### src/rtl/pio_in_edge_capture.sv
// Avalon-MM input PIO: synchronised, debounced inputs with sticky edge capture and maskable level irq.
// Latency: input change sampled at edge k is visible in the data register at edge k+1+Nd; reads are zero-wait-state.
// Backpressure: none; the slave never stalls, and writes and reads complete in the cycle they are presented.
module pio_in_edge_capture #(
    parameter int WIDTH           = 8,
    parameter int DEBOUNCE_CYCLES = 4,
    parameter int EDGE_TYPE       = 0
) (
    input  logic             clk,
    input  logic             reset_n,
    input  logic [2:0]       address,
    input  logic             chipselect,
    input  logic             write_n,
    input  logic [31:0]      writedata,
    input  logic [WIDTH-1:0] in_port,
    output logic [31:0]      readdata,
    output logic             irq
);

    localparam int ND = (DEBOUNCE_CYCLES < 1) ? 1 : DEBOUNCE_CYCLES;
    localparam int CW = $clog2(ND) + 1;
    localparam logic [CW-1:0] CNT_LAST = CW'(ND - 1);

    localparam logic [2:0] ADDR_DATA = 3'd0;
    localparam logic [2:0] ADDR_MASK = 3'd2;
    localparam logic [2:0] ADDR_CAP  = 3'd3;

    logic [WIDTH-1:0] sync1;
    logic [WIDTH-1:0] sync2;
    logic [WIDTH-1:0] stable;
    logic [WIDTH-1:0] stable_nxt;
    logic [WIDTH-1:0] upd;
    logic [WIDTH-1:0] rise;
    logic [WIDTH-1:0] fall;
    logic [WIDTH-1:0] edge_set;
    logic [WIDTH-1:0] cap_clr;
    logic [WIDTH-1:0] irq_mask;
    logic [WIDTH-1:0] edge_capture;
    logic [CW-1:0]    cnt     [WIDTH];
    logic [CW-1:0]    cnt_nxt [WIDTH];
    logic             wr_strobe;
    logic             mask_we;
    logic             cap_we;
    logic             unused_wdata;

    assign wr_strobe    = chipselect & ~write_n;
    assign mask_we      = wr_strobe && (address == ADDR_MASK);
    assign cap_we       = wr_strobe && (address == ADDR_CAP);
    assign unused_wdata = ^writedata;

    // Any sample that returns to the stable level restarts the count, so a
    // pulse shorter than Nd cycles at sync2 can never be accepted.
    always_comb begin
        upd = '0;
        for (int i = 0; i < WIDTH; i++) begin
            cnt_nxt[i] = cnt[i];
            if (sync2[i] == stable[i]) begin
                cnt_nxt[i] = '0;
            end else if (cnt[i] == CNT_LAST) begin
                upd[i]     = 1'b1;
                cnt_nxt[i] = '0;
            end else begin
                cnt_nxt[i] = cnt[i] + CW'(1);
            end
        end
    end

    assign stable_nxt = stable ^ upd;
    assign rise       = upd & sync2;
    assign fall       = upd & ~sync2;

    always_comb begin
        edge_set = upd;
        if (EDGE_TYPE == 0) begin
            edge_set = rise;
        end else if (EDGE_TYPE == 1) begin
            edge_set = fall;
        end
    end

    assign cap_clr = cap_we ? writedata[WIDTH-1:0] : '0;

    always_ff @(posedge clk or negedge reset_n) begin
        if (!reset_n) begin
            sync1        <= '0;
            sync2        <= '0;
            stable       <= '0;
            irq_mask     <= '0;
            edge_capture <= '0;
            for (int i = 0; i < WIDTH; i++) begin
                cnt[i] <= '0;
            end
        end else begin
            sync1  <= in_port;
            sync2  <= sync1;
            stable <= stable_nxt;
            for (int i = 0; i < WIDTH; i++) begin
                cnt[i] <= cnt_nxt[i];
            end
            if (mask_we) begin
                irq_mask <= writedata[WIDTH-1:0];
            end
            // Set is applied after clear so a same-cycle edge survives the clear.
            edge_capture <= (edge_capture & ~cap_clr) | edge_set;
        end
    end

    always_comb begin
        readdata = '0;
        case (address)
            ADDR_DATA: readdata[WIDTH-1:0] = stable;
            ADDR_MASK: readdata[WIDTH-1:0] = irq_mask;
            ADDR_CAP:  readdata[WIDTH-1:0] = edge_capture;
            default:   readdata = '0;
        endcase
    end

    assign irq = |(edge_capture & irq_mask);

endmodule

### config.mk
export PLATFORM = asap7
export DESIGN_NAME = pio_in_edge_capture
export DESIGN_NICKNAME = d
export VERILOG_FILES = /design/src/rtl/pio_in_edge_capture.sv
export SDC_FILE = /design/constraint.sdc
export NUM_CORES = 1
export LEC_CHECK = 0
export BUFFER_PORTS_ARGS = -buffer_cell BUFx2_ASAP7_75t_R
export CAP_MARGIN = 5
export CORE_ASPECT_RATIO = 1.4
export CORE_MARGIN = 0.75
export CORE_UTILIZATION = 59
export CORNER = TC
export DETAILED_ROUTE_END_ITERATION = 7
export GPL_TIMING_DRIVEN = 0
export HOLD_SLACK_MARGIN = 5.0
export PLACE_DENSITY_LB_ADDON = 0.25
export SYNTH_ARGS = -nofsm -noshare
export SYNTH_HDL_FRONTEND = slang
export SYNTH_SLANG_ARGS = --single-unit
### constraint.sdc
# times in ps, capacitances in fF
create_clock -name clk -period 510 [get_ports clk]
set_input_delay 102 -clock clk [delete_from_list [all_inputs] [get_ports clk]]
set_output_delay 102 -clock clk [all_outputs]
set_load 2 [all_outputs]
==> results by group, run 1 <==
STA
  – RSZ-0062 raised after global routing: no
  – Hold Fails Final Rpt: 0
  – Final Skew: 6.11 ps
  – Fin crit share: 0.729
  – Worst slew pin tran: 290 ps
  – Slew HR: 0.0931
  – Clock period minus worst slack: ~370 ps
  – Total Neg Setup Slack: 0 ps
  – Final setup vio count: 0
  – Count of pins over their slew limit: 0
  – Max Fclk: between 2 and 3 GHz

Finish
  – Layout area overhead: 21.9%
  – Finished Cell Area: 54.0 µm²
  – Fraction of layout instances using a drive strength above 1: 0.338
  – Fin nets: between 400 and 500
  – Final cell count without fillers: between 400 and 500
  – # diodes: 0
  – Fillers: a little over 400

Synth
  – Register area share after synthesis: 0.548
  – Cell taking the most area after synthesis: DFFASRHQNx1
  – Commonest cells in the netlist: 64 x DFFASRHQNx1, 36 x INVx1, 27 x BUFx2
  – XOR/XNOR Fraction of Synth Area: 0.0579
  – Largest family of logic cells by synthesized area: simple AND/OR/NAND/NOR gates
  – Async set or reset register ratio after synthesis: 1.00
  – Cells after synthesis: 283
  – Synth Flop Type: DFFASRHQNx1
  – Synth top area share: 0.548
  – Syn Area/Cell: 0.157 µm²
  – Area share of fa/ha/maj cells after synthesis: 0
  – Top cells by area, synth: DFFASRHQNx1 55%, XOR2x2 5.8%, NAND2x1 4.7%
  – Simple-gate share of the synthesized area: 0.168
  – Most frequent cell after synthesis: DFFASRHQNx1
  – Yosys reg bits: 64
  – Synth unique cells: 23
  – Synth Warn #: 1
  – Mapped Area: about 44 µm²
  – Post-synthesis compound-gate area fraction: 0.132

Clock tree
  – Clock transition at path regs: 32 ps
  – TritonCTS Buffers: 9
  – Number of hold buffers added after CTS: 0
  – Clock latency on the worst-skew pair: a little over 60 ps
  – CTS sink count: 64
  – TritonCTS clock tree: built
  – Post-CTS sizing: 0
  – Clock tree root driver cell: BUFx2
  – Buffer depth of the longest clock path: 2
  – Post-CTS setup buffer count: 0
  – H-tree levels: 3

Routing
  – Routed WL per cell: roughly 1.3 µm
  – DRT Wirelength: about 660 µm
  – DRC violations left: 0
  – Drt first pass iters: 3
  – Vias per cell: about 5.5
  – Vias: about 2.7k
  – Final ANT Viol Nets: 0
  – Initial DRC count: 63

Global routing
  – Number of global-route vias before repair: 2637
  – Total GRT Usage: 0.0863
  – First-pass GRT wire length: roughly 1100 µm
  – GR Overflow Total: 0
  – Largest net degree at the start of global routing: between 60 and 70

Floorplanning
  – Core area: ~73 µm²
  – Starting Density: 0.608
  – Chip width: a little under 9 µm
  – Die Ht: approximately 12 µm
  – Row cnt: 37
  – Ports: 80
  – Die area: a little over 100 µm²

Critical path
  – CP arrival: around 270 ps
  – Worst Setup End Kind: output port
  – Critical path required time: between 400 and 500 ps
  – Critical path type: in -> out
  – CP Launch Type: input port
  – FF-to-FF path depth: 3
  – Critical Path Fanout Max: 10

Placement
  – GP Congestion: between 0.5 and 0.6
  – DP Area: 52.4 µm²
  – Dpl hpwl: 497 µm
  – PortBufs: 30
  – Placed Cells incl. Taps: 473

Power
  – VDD IR max: ~2500 µV
  – PwrDens: about 9200 mW/mm²
  – Pleak: around 34 nW

Worst hold path
  – Cells on Worst Hold Path: 1
  – Hold WC Path Type: in -> reg

Status
  – Status: complete, no violations

Flow run
  – Max-cap violations: 0
-- state kept, by name, indices dropped and copies added, names as in the netlist --
signal        count
sync2             8
irq_mask          8
edge_capture      8
cnt              24
sync1             8
stable            8
-- per-layer routing --
| layer | GRT usage | wire length [µm] | share of wire |
|---|---|---|---|
| M7 | 0 | 0 | 0 |
| M2 | 0.175 | 215 | 0.33 |
| M4 | 0.0355 | 60 | 0.091 |
| M3 | 0.175 | 348 | 0.53 |
| M6 | 0 | 0 | 0 |
| M5 | 0.0417 | 33 | 0.050 |
-- cell type report --
cell class | count | area (µm²) | area share
flip-flops and latches | 64 | 24.3 | 0.449
inverters | 36 | 1.57 | 0.0292
well taps | 74 | 2.16 | 0.0400
tie cells | 88 | 3.85 | 0.0713
repair buffers | 30 | 2.19 | 0.0405
clock buffers | 14 | 1.52 | 0.0281
plain buffers | 30 | 2.52 | 0.0467
multi-input cells | 151 | 15.8 | 0.294
clock inverters | 1 | 0.0729 | 0.00135
-- layout by cell type (no fill, tap or decap), types with 16 or more instances in the layout --
master,n
NAND2x1,24
AND2x2,16
BUFx2,67
NOR2x1,23
OA211x2,16
OA21x2,16
INVx1,36
XOR2x2,16
DFFASRHQNx1,64
TIELOx1,24
TIEHIx1,64
-- report_power, final --
part	switching [mW]	total (mW)	leakage [nW]	internal, mW
clock network	0.0495	0.101	1.92	0.0513
logic	0.0659	0.160	21.0	0.0939
registers	0.0513	0.237	11.2	0.186
-- worst max-delay path, cell delays in order --
cell and delay (ps):
BUFx2 15, BUFx2 28, OR2x2 25, BUFx2 35, NOR2x1 16, OA21x2 26, BUFx2 21
-- final timing paths --
| kind | start | end | slack, ps |
|---|---|---|---|
| max | address[1] | readdata[0] | 138 |
| min | in_port[1] | sync1[1] | 35 |
| max reg2reg | stable[2] | edge_capture[2] | 336 |
| min reg2reg | sync1[0] | sync2[0] | 45 |
| max in group asynchronous | reset_n | irq_mask[7] | 358 |
| min in group asynchronous | reset_n | sync1[5] | 86 |
-- stage by stage --
step	utilization	total power, mW	hold WS [ps]	setup slack [ps]
floorplan	-	0.375	46.6	186
global placement	0.720	0.396	46.9	138
detailed placement	0.720	0.400	47.4	139
CTS	0.741	0.499	32.1	139
global route	0.741	0.516	27.2	131
finish	0.741	0.497	35.2	138
-- logic make-up after synthesis --
family,Yosys count
buf+inv,66
simple gates,82
flops,64
xor+xnor,16
other cells,2
compound gates,53
Note: power is estimated with default switching activity, not from simulation.
==> run 2, diff against run 1 <==
- CORE_UTILIZATION: 59 -> 55
- clock period: 510 -> 355 ps (I/O delays scaled with it)
==> run 2 against run 1 <==
- clock power grew 20%
- critical endpoint is now readdata[7]
- power grew 39%
- combinational power grew 44%
==> results by group, run 2 (synthesized netlist as in run 1, its figures left out) <==
Status
  – Status: complete, no violations

STA
  – RSZ-0062 raised after global routing: no
  – Setup WS post-layout: ~44 ps
  – Hold Fails Final Rpt: 0
  – Total Neg Setup Slack: 0 ps
  – Slew HR: 0.163
  – Final setup vio count: 0
  – Final Skew: approximately 4.9 ps
  – Count of pins over their slew limit: 0
  – Clock period minus worst slack: 311 ps
  – Max Fclk: about 3.2 GHz
  – Fin crit share: 0.875
  – Worst slew pin tran: roughly 270 ps

Critical path
  – Worst Setup End Kind: output port
  – Crit path top cell by count: BUFx2
  – CP max stage delay: between 30 and 40 ps
  – Critical Path Fanout Max: 10
  – Reg2Reg Setup Slack: 182 ps
  – Levels on crit path: 7
  – CP bufs+invs: 4
  – Worst-path cell chain: BUFx2 > BUFx2 > OR2x2 > BUFx2 > NOR2x1 > OA21x2 > BUFx2
  – CP Launch Type: input port
  – CP delay by family, top: buffers and inverters
  – Critical path required time: approximately 280 ps
  – FF-to-FF path depth: 3
  – CP arrival: between 200 and 250 ps
  – Critical path type: in -> out
  – Critical Path Slowest Stage Cell: BUFx2

Clock tree
  – TritonCTS Buffers: 9
  – TritonCTS clock tree: built
  – H-tree levels: 3
  – Post-CTS setup buffer count: 0
  – Buffer depth of the longest clock path: 2
  – CTS sink count: 64
  – Clock transition at path regs: 29 ps
  – Clock latency on the worst-skew pair: 61 ps
  – Clock tree root driver cell: BUFx2

Placement
  – Dpl hpwl: 504 µm
  – PortBufs: 30
  – GP Congestion: ~0.56
  – Placed Cells incl. Taps: about 480
  – Worst slack at placement: between 40 and 50 ps

Floorplanning
  – Die area: around 110 µm²
  – Starting Density: 0.556
  – Die Ht: 12.1 µm
  – Chip width: about 9.1 µm
  – Core area: approximately 80 µm²
  – Ports: 80
  – Row cnt: 39

Routing
  – Drt first pass iters: 4
  – Initial DRC count: 39
  – M4 wire len: around 47 µm
  – Routed WL per cell: between 1 and 1.5 µm
  – Vias per cell: approximately 5.5
  – DRT Wirelength: 664 µm
  – M3 wire len: approximately 350 µm
  – Vias: around 2.8k
  – Detailed-routing wirelength on M2: between 200 and 250 µm
  – DRC violations left: 0
  – Final ANT Viol Nets: 0

Global routing
  – Largest net degree at the start of global routing: 65
  – Number of global-route vias before repair: between 2k and 3k
  – First-pass GRT wire length: around 1200 µm
  – Total GRT Usage: 0.0831
  – GR Overflow Total: 0

Finish
  – Commonest non-fill, non-tap cell in the layout: BUFx2
  – # diodes: 0
  – Max FFs per register: 24
  – Fraction of layout instances using a drive strength above 1: 0.349
  – Layout area overhead: 22.7%
  – Commonest cells after routing, fill and taps aside: 77 x BUFx2, 64 x DFFASRHQNx1, 64 x TIEHIx1
  – Largest reg by FF count: cnt
  – Final cell count without fillers: about 500
  – Fin util: 0.683
  – Fin nets: between 400 and 500

Power
  – PwrDens: roughly 13000 mW/mm²
  – Pleak: approximately 34 nW
  – VDD IR max: 3280 µV

Worst hold path
  – Cells on Worst Hold Path: 2
  – Hold WC Path Type: in -> reg

Flow run
  – Max-cap violations: 0
-- run 2: power breakdown --
part           switching, mW  leakage (nW)  internal, mW
Clock                 0.0663          1.36        0.0546
Combinational         0.0946          21.5         0.136
Sequential            0.0731          11.2         0.267
-- run 2: through the flow --
step / cell area, µm² / power, mW / hold slack, ps
2_1_floorplan: 48.1 / 0.539 / 46.6
3_3_place_gp: 52.5 / 0.569 / 47.0
3_5_place_dp: 52.5 / 0.575 / 47.7
4_1_cts: 54.1 / 0.694 / 5.26
5_1_grt: 54.4 / 0.720 / 16.4
6_report: 54.4 / 0.691 / 22.9
-- run 2: repair_timing --
action                                 CTS  global route
gates resized for setup                  0             0
endpoints found under the hold margin    5             3
hold buffers                             5             3
-- run 2: final cells by class --
| type | instances | area [µm²] |
|---|---|---|
| tap | 78 | 2.27 |
| tie | 88 | 3.85 |
| fill | 457 | 25.3 |
| buffer | 30 | 2.52 |
| sequential | 64 | 24.3 |
| multi-input combinational | 151 | 15.8 |
| inverter | 36 | 1.57 |
| clock buffer | 14 | 1.25 |
| timing repair buffer | 38 | 2.77 |
-- run 2: worst reg2reg max path: cells and delay by family, from the launching register on --
kind	cells	stage delay (ps)
buffers and inverters	1	21
flip-flops	1	73
AND/OR/NAND/NOR	2	61
-- run 2: path summary, 6_finish.rpt --
kind                                 start               to
worst max-delay path            address[1]      readdata[7]
worst min-delay path            in_port[1]         sync1[1]
worst max register to register   stable[5]  edge_capture[5]
worst min register to register    sync1[4]         sync2[4]
max in group asynchronous          reset_n      irq_mask[4]
min in group asynchronous          reset_n           cnt[8]
-- run 2: metal layers --
metal / global-route usage / up-vias / part of all wire
M5: 0.0441 / 0 / 0.050
M7: 0 / - / 0
M4: 0.0198 / 41 / 0.071
M2: 0.173 / 1511 / 0.35
M3: 0.172 / 138 / 0.53
M6: 0 / 0 / 0
M1: - / 1074 / -
==> run 3, diff against run 2 <==
- clock period: 355 -> 310 ps (I/O delays scaled with it)
==> run 3 against run 2 <==
- clock power is 14% higher
- critical path depth stayed put
- sequential power is 14% higher
- flip-flop and latch count stayed put
- global-route usage hardly changed
- die area stayed put
- register-to-register slack worse by 45 ps
- critical endpoint unchanged
==> results by group, run 3 (synthesized netlist as in run 1, its figures left out) <==
Clock tree
  – Number of hold buffers added after CTS: 8
  – Post-CTS setup buffer count: 0
  – Post-CTS sizing: 0
  – Buffer depth of the longest clock path: 2
  – TritonCTS clock tree: built
  – Clock transition at path regs: a little under 30 ps
  – CTS sink count: 64
  – Clock latency on the worst-skew pair: roughly 61 ps
  – Clock tree root driver cell: BUFx2
  – TritonCTS Buffers: 9
  – H-tree levels: 3

Global routing
  – Total GRT Usage: 0.0832
  – Largest net degree at the start of global routing: 65
  – First-pass GRT wire length: about 1200 µm
  – Number of global-route vias before repair: 2746
  – GR Overflow Total: 0

Power
  – Pleak: about 34 nW
  – PwrDens: around 15000 mW/mm²
  – VDD IR max: approximately 3800 µV

STA
  – Max Fclk: approximately 3.4 GHz
  – Final Skew: about 5 ps
  – Clock period minus worst slack: 293 ps
  – Slew HR: 0.163
  – Fin crit share: 0.944
  – Worst slew pin tran: 268 ps
  – Hold Fails Final Rpt: 0
  – RSZ-0062 raised after global routing: no
  – Final setup vio count: 0
  – Total Neg Setup Slack: 0 ps
  – Setup WS post-layout: 17.3 ps
  – Count of pins over their slew limit: 0

Routing
  – Initial DRC count: 39
  – M4 wire len: between 40 and 50 µm
  – Vias per cell: 5.56
  – Vias: 2772
  – DRT Wirelength: between 600 and 700 µm
  – Drt first pass iters: 4
  – M3 wire len: around 350 µm
  – DRC violations left: 0
  – Detailed-routing wirelength on M2: 232 µm
  – Final ANT Viol Nets: 0
  – Routed WL per cell: approximately 1.3 µm

Finish
  – Commonest cells after routing, fill and taps aside: 77 x BUFx2, 64 x DFFASRHQNx1, 64 x TIEHIx1
  – Layout area overhead: 22.7%
  – Fraction of layout instances using a drive strength above 1: 0.349
  – Max FFs per register: 24
  – Fin nets: about 470
  – Commonest non-fill, non-tap cell in the layout: BUFx2
  – Finished Cell Area: between 50 and 60 µm²
  – # diodes: 0
  – Largest reg by FF count: cnt
  – Fillers: between 400 and 500

Floorplanning
  – Core area: 79.6 µm²
  – Die Ht: 12.1 µm
  – Starting Density: 0.556
  – Ports: 80
  – Die area: about 110 µm²
  – Row cnt: 39
  – Chip width: ~9.1 µm

Placement
  – Dpl hpwl: 504 µm
  – PortBufs: 30
  – Worst slack at placement: approximately 18 ps
  – GP Congestion: 0.564
  – DP Area: approximately 53 µm²

Critical path
  – Critical Path Fanout Max: 10
  – Worst Setup End Kind: output port
  – CP max stage delay: 35 ps
  – CP delay by family, top: buffers and inverters
  – Crit path top cell by count: BUFx2
  – CP arrival: ~230 ps
  – Critical path required time: 248 ps
  – CP Launch Type: input port
  – Worst-path cell chain: BUFx2 > BUFx2 > OR2x2 > BUFx2 > NOR2x1 > OA21x2 > BUFx2
  – CP bufs+invs: 4
  – Critical path type: in -> out
  – Critical Path Slowest Stage Cell: BUFx2

Status
  – Status: complete, no violations

Worst hold path
  – Hold WC Path Type: in -> reg

Flow run
  – Max-cap violations: 0
==> run 3: area by class of cell <==
class | instances | area, µm² | share of cell area
buffer | 30 | 2.52 | 0.0464
clock buffer | 14 | 1.25 | 0.0231
inverter | 36 | 1.57 | 0.0290
multi-input combinational | 151 | 15.8 | 0.292
sequential | 64 | 24.3 | 0.446
tap | 78 | 2.27 | 0.0418
tie | 88 | 3.85 | 0.0708
timing repair buffer | 38 | 2.77 | 0.0510
==> run 3: through the flow <==
step / std cells / util / hold slack, ps / power [mW]
3_3_place_gp: 477 / 0.660 / 47.0 / 0.652
2_1_floorplan: 369 / - / 40.8 / 0.617
3_5_place_dp: 477 / 0.660 / 47.7 / 0.658
4_1_cts: 499 / 0.683 / 11.9 / 0.795
5_1_grt: 499 / 0.683 / 7.45 / 0.824
6_report: 499 / 0.683 / 14.0 / 0.792
==> run 3: metal layers <==
layer,up-vias,GRT usage,part of all wire
M1,1074,-,-
M2,1526,0.173,0.35
M3,131,0.173,0.53
M4,41,0.0194,0.069
M5,0,0.0441,0.048
M6,0,0,0
M7,-,0,0
==> run 3: report_power, final <==
part | switching (mW) | internal, mW | total, mW
Combinational | 0.108 | 0.156 | 0.264
Sequential | 0.0838 | 0.306 | 0.389
Clock | 0.0758 | 0.0625 | 0.138
Total | 0.268 | 0.524 | 0.792
==> run 3: worst reg2reg max path: cells and delay by family (launching register included) <==
family,cells,stage delay (ps)
buffers and inverters,1,21
and+or+nand+nor,2,61
DFF,1,73
==> run 3: path summary, 6_finish.rpt <==
check	startpoint	to	slack [ps]	depth (start not counted)
min reg2reg	sync1[4]	sync2[4]	40	1
max	address[1]	readdata[7]	17	7
min in group asynchronous	reset_n	cnt[8]	55	1
min	in_port[1]	sync1[1]	14	2
max in group asynchronous	reset_n	irq_mask[4]	201	1
max reg2reg	stable[5]	edge_capture[5]	137	3
